## config.mk

```make
export PLATFORM = asap7
export DESIGN_NAME = multi_bank_rd_mux
export DESIGN_NICKNAME = d
export VERILOG_FILES = /design/src/rtl/multi_bank_rd_mux.sv
export SDC_FILE = /design/constraint.sdc
export NUM_CORES = 1
export LEC_CHECK = 0
export BUFFER_PORTS_ARGS = -buffer_cell BUFx4_ASAP7_75t_R
export CORE_MARGIN = 1
export CORE_UTILIZATION = 53
export CORNER = BC
export CTS_CLUSTER_SIZE = 28
export DETAILED_ROUTE_END_ITERATION = 10
export PLACE_DENSITY = 0.86
export SYNTH_ARGS = -nofsm -noshare
export SYNTH_HDL_FRONTEND = slang
export SYNTH_SLANG_ARGS = --single-unit
```

## constraint.sdc

```tcl
# times in ps, capacitances in fF
create_clock -name i_clk -period 380 [get_ports i_clk]
set_input_delay 38 -clock i_clk [delete_from_list [all_inputs] [get_ports i_clk]]
set_output_delay 38 -clock i_clk [all_outputs]
set_load 10 [all_outputs]
```

## src/rtl/multi_bank_rd_mux.sv

```systemverilog
// Latency-aligned read-return mux for the multi-bank memory.
// Tracks {valid, sel} per read and steers the addressed bank onto one port.
module multi_bank_rd_mux #(
  parameter int DATA_WIDTH = 8,
  parameter int NUM_BANKS  = 4,
  parameter int SEL_W      = 2,
  parameter int RD_LATENCY = 2,
  parameter int OUT_REG    = 1
) (
  input  logic                            i_clk,
  input  logic                            i_rst_n,
  input  logic                            i_rd_en,
  input  logic [SEL_W-1:0]                i_bank_sel,
  input  logic [NUM_BANKS*DATA_WIDTH-1:0] i_bank_rdata,
  input  logic                            i_flush,
  output logic [DATA_WIDTH-1:0]           o_rdata,
  output logic                            o_rvalid,
  output logic [SEL_W-1:0]                o_rbank,
  output logic                            o_err,
  output logic [3:0]                      o_pending
);

  localparam logic [SEL_W:0] NB = (SEL_W+1)'(NUM_BANKS);

  logic [RD_LATENCY-1:0] vld_q;
  logic [SEL_W-1:0]      sel_q [RD_LATENCY];

  logic                  fin_vld;
  logic [SEL_W-1:0]      fin_sel;
  logic                  fin_err;
  logic [DATA_WIDTH-1:0] word;
  logic                  ret;
  logic [3:0]            pend_q;

  always_ff @(posedge i_clk or negedge i_rst_n) begin
    if (!i_rst_n) begin
      vld_q <= '0;
      for (int n = 0; n < RD_LATENCY; n++) begin
        sel_q[n] <= '0;
      end
    end else if (i_flush) begin
      vld_q <= '0;
    end else begin
      vld_q[0] <= i_rd_en;
      sel_q[0] <= i_bank_sel;
      for (int n = 1; n < RD_LATENCY; n++) begin
        vld_q[n] <= vld_q[n-1];
        sel_q[n] <= sel_q[n-1];
      end
    end
  end

  assign fin_vld = vld_q[RD_LATENCY-1];
  assign fin_sel = sel_q[RD_LATENCY-1];
  assign fin_err = {1'b0, fin_sel} >= NB;

  // Unmatched selects leave the word at zero.
  always_comb begin
    word = '0;
    for (int b = 0; b < NUM_BANKS; b++) begin
      if ({1'b0, fin_sel} == (SEL_W+1)'(b)) begin
        word = i_bank_rdata[b*DATA_WIDTH +: DATA_WIDTH];
      end
    end
  end

  generate
    if (OUT_REG != 0) begin : g_reg
      always_ff @(posedge i_clk or negedge i_rst_n) begin
        if (!i_rst_n) begin
          o_rvalid <= 1'b0;
          o_err    <= 1'b0;
          o_rdata  <= '0;
          o_rbank  <= '0;
        end else if (i_flush) begin
          o_rvalid <= 1'b0;
          o_err    <= 1'b0;
        end else begin
          o_rvalid <= fin_vld;
          o_err    <= fin_vld & fin_err;
          if (fin_vld) begin
            o_rdata <= word;
            o_rbank <= fin_sel;
          end
        end
      end
      assign ret = o_rvalid;
    end else begin : g_comb
      always_comb begin
        o_rvalid = fin_vld;
        o_err    = fin_vld & fin_err;
        o_rdata  = fin_vld ? word : '0;
        o_rbank  = fin_vld ? fin_sel : '0;
      end
      assign ret = fin_vld;
    end
  endgenerate

  always_ff @(posedge i_clk or negedge i_rst_n) begin
    if (!i_rst_n) begin
      pend_q <= '0;
    end else if (i_flush) begin
      pend_q <= '0;
    end else if (i_rd_en && !ret) begin
      pend_q <= pend_q + 4'd1;
    end else if (!i_rd_en && ret) begin
      pend_q <= pend_q - 4'd1;
    end
  end

  assign o_pending = pend_q;

endmodule

```

==> results of run 1 <==
## state kept, by name (all words and copies together) (netlist names)
| register | flops |
|---|---|
| o_rvalid | 1 |
| o_rdata | 8 |
| fin_sel | 2 |
| o_pending | 4 |
| sel_q | 2 |
| vld_q | 2 |
| o_rbank | 2 |
## routing by layer
layer | track usage | share of wire | vias up
M1 | - | - | 534
M2 | 0.156 | 0.31 | 700
M3 | 0.171 | 0.51 | 91
M4 | 0.0318 | 0.087 | 39
M5 | 0.0484 | 0.093 | 0
M6 | 0 | 0 | 0
M7 | 0 | 0 | -
## worst paths after layout
path | depth (start not counted) | to | slack (ps)
hold reg to reg | 1 | vld_q[1]$_DFF_PN0_ | 34
max in group asynchronous | 1 | o_pending[2]$_DFFE_PN0P_ | 362
setup reg to reg | 4 | o_rdata[2]$_DFFE_PN0P_ | 188
setup / recovery | 4 | o_rdata[2]$_DFFE_PN0P_ | 188
min in group i_clk | 2 | vld_q[1]$_DFF_PN0_ | 17
hold / removal | 1 | o_rdata[1]$_DFFE_PN0P_ | 5
## where the power goes
part	internal [mW]	total [mW]	leakage (nW)	switching, mW
registers	0.0828	0.0961	2.37	0.0133
logic	0.0649	0.138	10.0	0.0735
clock network	0.0285	0.0536	0.359	0.0251
## worst max-delay path, delay by kind of cell (launching register included)
| family | cells | cell delay [ps] |
|---|---|---|
| DFF | 1 | 79 |
| AOI/OAI and AO/OA | 3 | 57 |
| buffers and inverters | 1 | 41 |
## placed cells by master (no fill, tap or decap)
cell / instances
AO21x1: 17
OR5x1: 2
INVx1: 20
AND4x1: 1
XOR2x2: 1
BUFx2: 3
OA222x2: 4
NOR2x1: 12
AO222x2: 4
NAND2x1: 7
FAx1: 1
AND3x1: 1
TIEHIx1: 21
DFFASRHQNx1: 21
INVx2: 1
OR2x4: 1
OA21x2: 4
XNOR2x2: 2
BUFx12: 1
AO21x2: 3
BUFx4: 52
AND2x2: 16
OA211x2: 1
TIELOx1: 1
## cell usage after synthesis
cell type	count	area, um2
TIEHIx1	1	0.0437
DFFASRHQNx1	21	7.96
OA222x2	4	0.700
BUFx3	2	0.175
TIELOx1	1	0.0437
NAND2x1	7	0.612
NOR2x1	12	1.05
BUFx2	3	0.219
FAx1	1	0.204
XOR2x2	1	0.160
BUFx6f	1	0.146
OR2x4	1	0.117
INVx2	1	0.0583
AO222x2	4	0.700
AND4x1	1	0.102
AND2x2	16	1.40
OA211x2	1	0.117
OR5x1	2	0.233
AO21x2	3	0.306
AND3x1	1	0.0875
XNOR2x2	2	0.321
AO21x1	17	1.49
INVx1	20	0.875
OA21x2	4	0.408
## area by class of cell
type / instances / area share
clock buffer: 4 / 0.0182
inverter: 21 / 0.0376
multi-input combinational: 77 / 0.322
sequential: 21 / 0.320
tap: 42 / 0.0493
tie: 22 / 0.0387
timing repair buffer: 52 / 0.214
## kinds of logic (layout without fill, tap and decap cells)
family,count (synthesis),count (layout),share of synthesized area
buffers and inverters,27,77,0.0840
AND/OR/NAND/NOR,40,40,0.205
XOR/XNOR,3,3,0.0275
other,2,22,0.00499
flip-flops,21,21,0.454
adder cells (fa/ha/maj),1,1,0.0116
AO/OA/AOI/OAI,33,33,0.212
==> impl_metrics.env, run 1 <==
export IMPL_status="complete, no violations"
export IMPL_synth_yosys_seq_area_share=0.454
export IMPL_p_per_area_nw_per_um2=11600
export IMPL_cts_root_buf="BUFx2"
export IMPL_grt_pass1_vias=1405
export IMPL_n_fill_cell=171
export IMPL_hpwl_um=310
export IMPL_regToRegStartpoint="fin_sel[1]$_DFFE_PN0N_"
export IMPL_numCtsBuffers=3
export IMPL_tightest_slew_ps=129
export IMPL_worst_path_most_repeated_cell="AO21x1"
export IMPL_netlist_area_um2=17.5
export IMPL_synth_ff_latch_count=21
export IMPL_p_total_uw=288
export IMPL_fp_row_count=21
export IMPL_crit_start="fin_sel[1]$_DFFE_PN0N_"
export IMPL_yosys_warnings=1
export IMPL_startpoint_type="flop"
export IMPL_holdWs_ps=4.94
export IMPL_power_leakage_nw=12.7
export IMPL_synth_cells=127
export IMPL_hold_buffers=0
export IMPL_postCtsSetupBuffers=0
export IMPL_wl_m2_um=112
export IMPL_clkTransAtPathRegs_ps=26
export IMPL_required_ps=402
export IMPL_path_class="flop to flop"
export IMPL_wl_m3_um=187
export IMPL_slew_violations=0
export IMPL_nNetsFinal=237
export IMPL_io_buffers=52
export IMPL_critical_path_arrival_ps=214
export IMPL_hold_class="primary input to asynchronous set/reset pin"
export IMPL_stdcell_count=239
export IMPL_ios=54
export IMPL_place_congestion=0.494
export IMPL_final_area_um2=24.8
export IMPL_grt_use_total=0.0827
export IMPL_worst_clock_skew_ps=2.94
export IMPL_htreeDepth=1
export IMPL_layout_min_cycle_time_ps=192
export IMPL_vdd_drop_max_uv=7320
export IMPL_pre_cts_ws_ps=194
export IMPL_grt_pass1_wl_um=614
export IMPL_synth_cell_types=24
export IMPL_multiInputGateArea_um2=8.00
export IMPL_path_cells="INVx1 > AO21x1 > OA222x2 > AO21x1"
export IMPL_fin_setup_tns_ps=0
export IMPL_area_delta_synth_final_pct=41.8
export IMPL_slowest_delay_ps=79
export IMPL_firstDrtPassIters=2
export IMPL_tritoncts="built"
export IMPL_wl_m4_um=32
export IMPL_maxCapViolCount=0
export IMPL_place_area_um2=24.4
export IMPL_final_hold_viol_count=0
export IMPL_grt_overflow_total=0
export IMPL_rsz0062_at_grt="no"
export IMPL_avgSynthCellArea_um2=0.138
export IMPL_coreArea_um2=32.5
export IMPL_routed_wirelength_um=366
export IMPL_dieHeight_um=7.75
export IMPL_relSlewSlack=0.597
export IMPL_utilization=0.765
export IMPL_drc=0
export IMPL_drive_gt1_frac=0.472
export IMPL_dieArea_um2=60.1
export IMPL_routedWlPerCell_um=1.53
export IMPL_n_antenna_cell=0
export IMPL_cts_buffer_depth=2
export IMPL_clock_latency_ps=34
export IMPL_dieWidth_um=7.75
export IMPL_crit_path_top_delay_cell="DFFASRHQNx1"
export IMPL_routed_via_density=5.71
export IMPL_path_max_fanout=15
export IMPL_grt_max_degree=22
export IMPL_seq_area_um2=7.96
export IMPL_post_cts_resized=0
export IMPL_setup_violations=0
export IMPL_clock_fmax_mhz=5210
export IMPL_postRouteAntennaNets=0
export IMPL_min_period_over_period=0.505
export IMPL_place_inst=235
export IMPL_initial_core_util=0.540
export IMPL_vias=1364
export IMPL_numClockSinks=21
export IMPL_drtIter0Drc=26
export IMPL_end_kind="flop"
export IMPL_fin_ws_ps=188
(Power assumes the default switching activity.)
==> run 2: changes to the inputs <==
--- a/config.mk
+++ b/config.mk
@@ -7,11 +7,11 @@
 export LEC_CHECK = 0
 export BUFFER_PORTS_ARGS = -buffer_cell BUFx4_ASAP7_75t_R
 export CORE_MARGIN = 1
-export CORE_UTILIZATION = 53
+export CORE_UTILIZATION = 45
 export CORNER = BC
 export CTS_CLUSTER_SIZE = 28
 export DETAILED_ROUTE_END_ITERATION = 10
-export PLACE_DENSITY = 0.86
+export PLACE_DENSITY = 0.78
 export SYNTH_ARGS = -nofsm -noshare
 export SYNTH_HDL_FRONTEND = slang
 export SYNTH_SLANG_ARGS = --single-unit
==> constraint.sdc (replaced) <==
# times in ps, capacitances in fF
create_clock -name i_clk -period 170 [get_ports i_clk]
set_input_delay 17 -clock i_clk [delete_from_list [all_inputs] [get_ports i_clk]]
set_output_delay 17 -clock i_clk [all_outputs]
set_load 10 [all_outputs]
==> run 2 against run 1 <==
  * Non-clock buffer count is 12 higher
  * Sequential power up 120%
  * Largest power group unchanged
  * Utilization is 6.8 points lower
  * Power grew 110%
  * Final area rose by 3.5%
  * Largest cell class unchanged
  * Final cell count rose by 5.9%
  * Register-to-register slack got worse by 180 ps
  * Routed wire length rose by 0.55%
  * Sequential share of layout area shrank 1.1 points
  * Combinational power increased by 140%
  * Global-route usage fell by 0.95 points
  * Maximum frequency is 15% higher
==> impl_metrics.env, run 2 (synthesis results as in run 1) <==
export IMPL_numCtsBuffers=3
export IMPL_grt_use_total=0.0731
export IMPL_n_antenna_cell=0
export IMPL_grt_pass1_vias=1485
export IMPL_path_buf_inv=0
export IMPL_layout_min_cycle_time_ps=166
export IMPL_coreArea_um2=36.9
export IMPL_r2r_slack_ps=4
export IMPL_dieArea_um2=67.9
export IMPL_slowest_delay_ps=45
export IMPL_largest_register="o_rdata"
export IMPL_clock_latency_ps=34
export IMPL_crit_path_top_delay_cell="DFFASRHQNx1"
export IMPL_nNetsFinal=249
export IMPL_power_leakage_nw=13.4
export IMPL_postRouteAntennaNets=0
export IMPL_area_delta_synth_final_pct=46.8
export IMPL_setup_worst_path_end="o_pending[2]$_DFFE_PN0P_"
export IMPL_tightest_slew_ps=69.4
export IMPL_worst_path_most_repeated_cell="AND2x2"
export IMPL_reg2reg_depth=6
export IMPL_routed_wirelength_um=368
export IMPL_crit_start="o_rvalid$_DFF_PN0_"
export IMPL_critical_path_arrival_ps=188
export IMPL_rsz0062_at_grt="no"
export IMPL_required_ps=192
export IMPL_hold_start="i_rd_en"
export IMPL_path_cells="AND2x2 > FAx1 > AND3x1 > AO21x1 > XNOR2x2 > AND2x2"
export IMPL_worst_clock_skew_ps=2.39
export IMPL_fp_row_count=22
export IMPL_postCtsSetupBuffers=0
export IMPL_startpoint_type="flop"
export IMPL_stdcell_count=253
export IMPL_io_buffers=52
export IMPL_maxCapViolCount=0
export IMPL_grt_overflow_total=0
export IMPL_cts_buffer_depth=2
export IMPL_setup_violations=0
export IMPL_routed_via_density=5.58
export IMPL_initial_core_util=0.475
export IMPL_place_area_um2=25.1
export IMPL_hold_class="primary input to flop"
export IMPL_cts_root_buf="BUFx2"
export IMPL_min_period_over_period=0.978
export IMPL_p_per_area_nw_per_um2=24000
export IMPL_clock_fmax_mhz=6020
export IMPL_routedWlPerCell_um=1.45
export IMPL_end_kind="flop"
export IMPL_dieHeight_um=8.24
export IMPL_numClockSinks=21
export IMPL_ios=54
export IMPL_status="complete, no violations"
export IMPL_place_congestion=0.533
export IMPL_r2r_end="o_pending[2]$_DFFE_PN0P_"
export IMPL_hpwl_um=316
export IMPL_hold_buffers=5
export IMPL_post_cts_resized=0
export IMPL_clkTransAtPathRegs_ps=24
export IMPL_dieWidth_um=8.24
export IMPL_final_hold_viol_count=0
export IMPL_path_max_fanout=2
export IMPL_htreeDepth=1
export IMPL_drive_gt1_frac=0.502
export IMPL_drtIter0Drc=31
export IMPL_grt_max_degree=22
export IMPL_largest_reg_flops=8
export IMPL_crit_cells=6
export IMPL_slew_violations=0
export IMPL_drc=0
export IMPL_cp_top_family="simple AND/OR/NAND/NOR gates"
export IMPL_firstDrtPassIters=2
export IMPL_grt_pass1_wl_um=627
export IMPL_place_inst=244
export IMPL_final_area_um2=25.7
export IMPL_mostFrequentLayoutCells="BUFx4, DFFASRHQNx1, TIEHIx1"
export IMPL_tritoncts="built"
export IMPL_vias=1413
export IMPL_vdd_drop_max_uv=6900
export IMPL_relSlewSlack=0.783
export IMPL_final_common_cell="BUFx4"
export IMPL_regToRegStartpoint="o_rvalid$_DFF_PN0_"
export IMPL_path_class="flop to flop"
run 2: cell types whose count changed in the layout (fill, tap and decap cells not counted), sizes merged:
cell	delta
BUF	+12
run 2: worst min path at each step:
stage / endpoint / slack (ps) / depth (start not counted)
finish: vld_q[0]$_DFF_PN0_ / 3 / 2
detailed placement: o_rdata[7]$_DFFE_PN0P_ / 26 / 1
CTS: vld_q[0]$_DFF_PN0_ / 2 / 2
floorplan: fin_sel[0]$_DFFE_PN0N_ / 0.1 / 0
global placement: o_rdata[7]$_DFFE_PN0P_ / 25 / 1
global route: vld_q[0]$_DFF_PN0_ / 0.8 / 2
run 2: through the flow:
step                power (mW)  utilization  hold WS, ps  TNS (ps)  worst slack, ps
detailed placement       0.536        0.679         26.2         0             7.60
global placement         0.533        0.679         25.5         0             10.5
global route             0.639        0.697        0.812         0           0.0160
finish                   0.618        0.697         3.28         0             3.78
CTS                      0.622        0.697         2.05         0             3.89
floorplan                0.440            -       0.0965    -0.628           -0.628
run 2: area by class of cell:
type | instances | area (um2)
Clock buffer | 4 | 0.292
Fill cell | 213 | 11.2
Inverter | 21 | 0.933
Multi-Input combinational cell | 77 | 8.00
Sequential cell | 21 | 7.96
Tap cell | 44 | 1.28
Tie cell | 22 | 0.962
Timing Repair Buffer | 64 | 6.28
run 2: power breakdown:
group          switching (mW)  internal, mW
combinational           0.172         0.153
sequential             0.0231         0.185
clock                  0.0535        0.0315
run 2: worst reg2reg max path, stage delays in order (launching register included):
cell and delay [ps]:
DFFASRHQNx1 45, AND2x2 19, FAx1 22, AND3x1 21, AO21x1 13, XNOR2x2 21
AND2x2 14
run 2: metal layers:
layer	global-route usage	vias to the layer above	share of wire	wire, um
M3	0.150	87	0.49	182
M2	0.135	721	0.31	113
M4	0.0221	47	0.071	26
M1	-	558	-	-
M5	0.0528	0	0.13	46
M6	0	0	0	0
M7	0	-	0	0
==> run 3: changes to the inputs <==
--- a/config.mk
+++ b/config.mk
@@ -11,7 +11,7 @@
 export CORNER = BC
 export CTS_CLUSTER_SIZE = 28
 export DETAILED_ROUTE_END_ITERATION = 10
-export PLACE_DENSITY = 0.78
+export PLACE_DENSITY_LB_ADDON = 0.12
 export SYNTH_ARGS = -nofsm -noshare
 export SYNTH_HDL_FRONTEND = slang
 export SYNTH_SLANG_ARGS = --single-unit
==> run 3 against run 2 <==
  * Maximum frequency grew 1.3%
  * Via count grew 1.8%
  * Clock skew increased by 0.12 ps
  * Global-route usage about the same
==> impl_metrics.env, run 3 (synthesis results as in run 1) <==
export IMPL_status="complete, no violations"
export IMPL_drtIter0Drc=39
export IMPL_area_delta_synth_final_pct=48.1
export IMPL_n_antenna_cell=0
export IMPL_place_area_um2=25.1
export IMPL_required_ps=196
export IMPL_power_internal_uw=402
export IMPL_setup_violations=0
export IMPL_clkTransAtPathRegs_ps=27
export IMPL_wl_m3_um=175
export IMPL_power_leakage_nw=13.6
export IMPL_mostFrequentLayoutCells="BUFx4, DFFASRHQNx1, TIEHIx1"
export IMPL_maxUsedRoutingLayer="M5"
export IMPL_postRouteAntennaNets=0
export IMPL_numCtsBuffers=3
export IMPL_worst_clock_skew_ps=2.51
export IMPL_routed_wirelength_um=368
export IMPL_routedWlPerCell_um=1.45
export IMPL_layout_min_cycle_time_ps=164
export IMPL_holdWs_ps=6.94
export IMPL_hold_class="primary input to flop"
export IMPL_largest_register="o_rdata"
export IMPL_wl_m4_um=30
export IMPL_pre_cts_ws_ps=8.11
export IMPL_p_per_area_nw_per_um2=25300
export IMPL_coreArea_um2=36.9
export IMPL_place_inst=244
export IMPL_critical_path_arrival_ps=190
export IMPL_dieHeight_um=8.24
export IMPL_cts_buffer_depth=2
export IMPL_drive_gt1_frac=0.505
export IMPL_tritoncts="built"
export IMPL_final_hold_viol_count=0
export IMPL_drc=0
export IMPL_cts_root_buf="BUFx2"
export IMPL_n_fill_cell=218
export IMPL_numClockSinks=21
export IMPL_grt_pass1_wl_um=627
export IMPL_pwr_share_seq=0.318
export IMPL_htreeDepth=1
export IMPL_utilization=0.704
export IMPL_power_frac_clock=0.188
export IMPL_final_area_um2=26.0
export IMPL_p_total_uw=656
export IMPL_rsz0062_at_grt="no"
export IMPL_fp_row_count=22
export IMPL_path_class="flop to flop"
export IMPL_grt_pass1_vias=1437
export IMPL_min_period_over_period=0.966
export IMPL_hpwl_um=302
export IMPL_stdcell_count=254
export IMPL_clock_latency_ps=35
export IMPL_combPwrFrac=0.494
export IMPL_routed_via_density=5.66
export IMPL_fin_ws_ps=5.84
export IMPL_netSwitchingPower_uw=254
export IMPL_startpoint_type="flop"
export IMPL_grt_use_total=0.0729
export IMPL_fin_setup_tns_ps=0
export IMPL_final_common_cell="BUFx4"
export IMPL_ios=54
export IMPL_tightest_slew_ps=73.3
export IMPL_end_kind="flop"
export IMPL_grt_overflow_total=0
export IMPL_io_buffers=52
export IMPL_dieWidth_um=8.24
export IMPL_firstDrtPassIters=2
export IMPL_clock_fmax_mhz=6090
export IMPL_path_max_fanout=2
export IMPL_largest_reg_flops=8
export IMPL_wl_m2_um=131
export IMPL_maxCapViolCount=0
export IMPL_initial_core_util=0.475
export IMPL_grt_max_degree=22
export IMPL_dieArea_um2=67.9
export IMPL_slew_violations=0
export IMPL_swShare=0.387
export IMPL_nNetsFinal=250
export IMPL_relSlewSlack=0.771
export IMPL_place_congestion=0.494
export IMPL_vias=1438
export IMPL_vdd_drop_max_uv=6170
run 3: changes by cell type in the layout (fill, tap and decap cells not counted):
cell and change:
BUFx12 +1
run 3: metal layers:
layer / GRT usage / vias to the layer above
M7: 0 / -
M6: 0 / 0
M3: 0.143 / 90
M5: 0.0445 / 0
M1: - / 560
M4: 0.0215 / 36
M2: 0.150 / 752
run 3: cell type report:
cell class,instances,area [um2],share of cell area
well taps,44,1.28,0.0494
repair buffers,65,6.36,0.245
multi-input cells,77,8.00,0.308
inverters,21,0.933,0.0360
flip-flops and latches,21,7.96,0.307
tie cells,22,0.962,0.0371
clock buffers,4,0.452,0.0174
run 3: worst paths after layout:
path                                            end  cells after the start          startpoint  slack (ps)
max                        o_pending[2]$_DFFE_PN0P_                      6  o_rvalid$_DFF_PN0_           6
min                              vld_q[1]$_DFF_PN0_                      3             i_flush           7
max reg2reg                o_pending[2]$_DFFE_PN0P_                      6  o_rvalid$_DFF_PN0_           6
min reg2reg                      vld_q[1]$_DFF_PN0_                      1  vld_q[0]$_DFF_PN0_          32
max in group asynchronous  o_pending[0]$_DFFE_PN0P_                      3             i_rst_n         138
min in group asynchronous    o_rdata[4]$_DFFE_PN0P_                      3             i_rst_n          12
run 3: power groups by stage:
stage / combinational, mW / clock [mW] / sequential [mW]
final: 0.324 / 0.123 / 0.209
after global routing: 0.335 / 0.130 / 0.211
after CTS: 0.325 / 0.125 / 0.209
after detailed placement: 0.322 / 0 / 0.214
after global placement: 0.320 / 0 / 0.213
after floorplan: 0.230 / 0 / 0.210
run 3: timing repair:
item	CTS	global route
hold endpoints to repair	24	1
setup buffers	0	0
resized for setup	0	0
endpoints found under the setup margin	0	0
hold buffers	5	1
run 3: critical path, cell delays in order (launching register included):
cell,delay (ps)
DFFASRHQNx1,46
AND2x2,19
FAx1,21
AND3x1,21
AO21x1,13
XNOR2x2,21
AND2x2,14
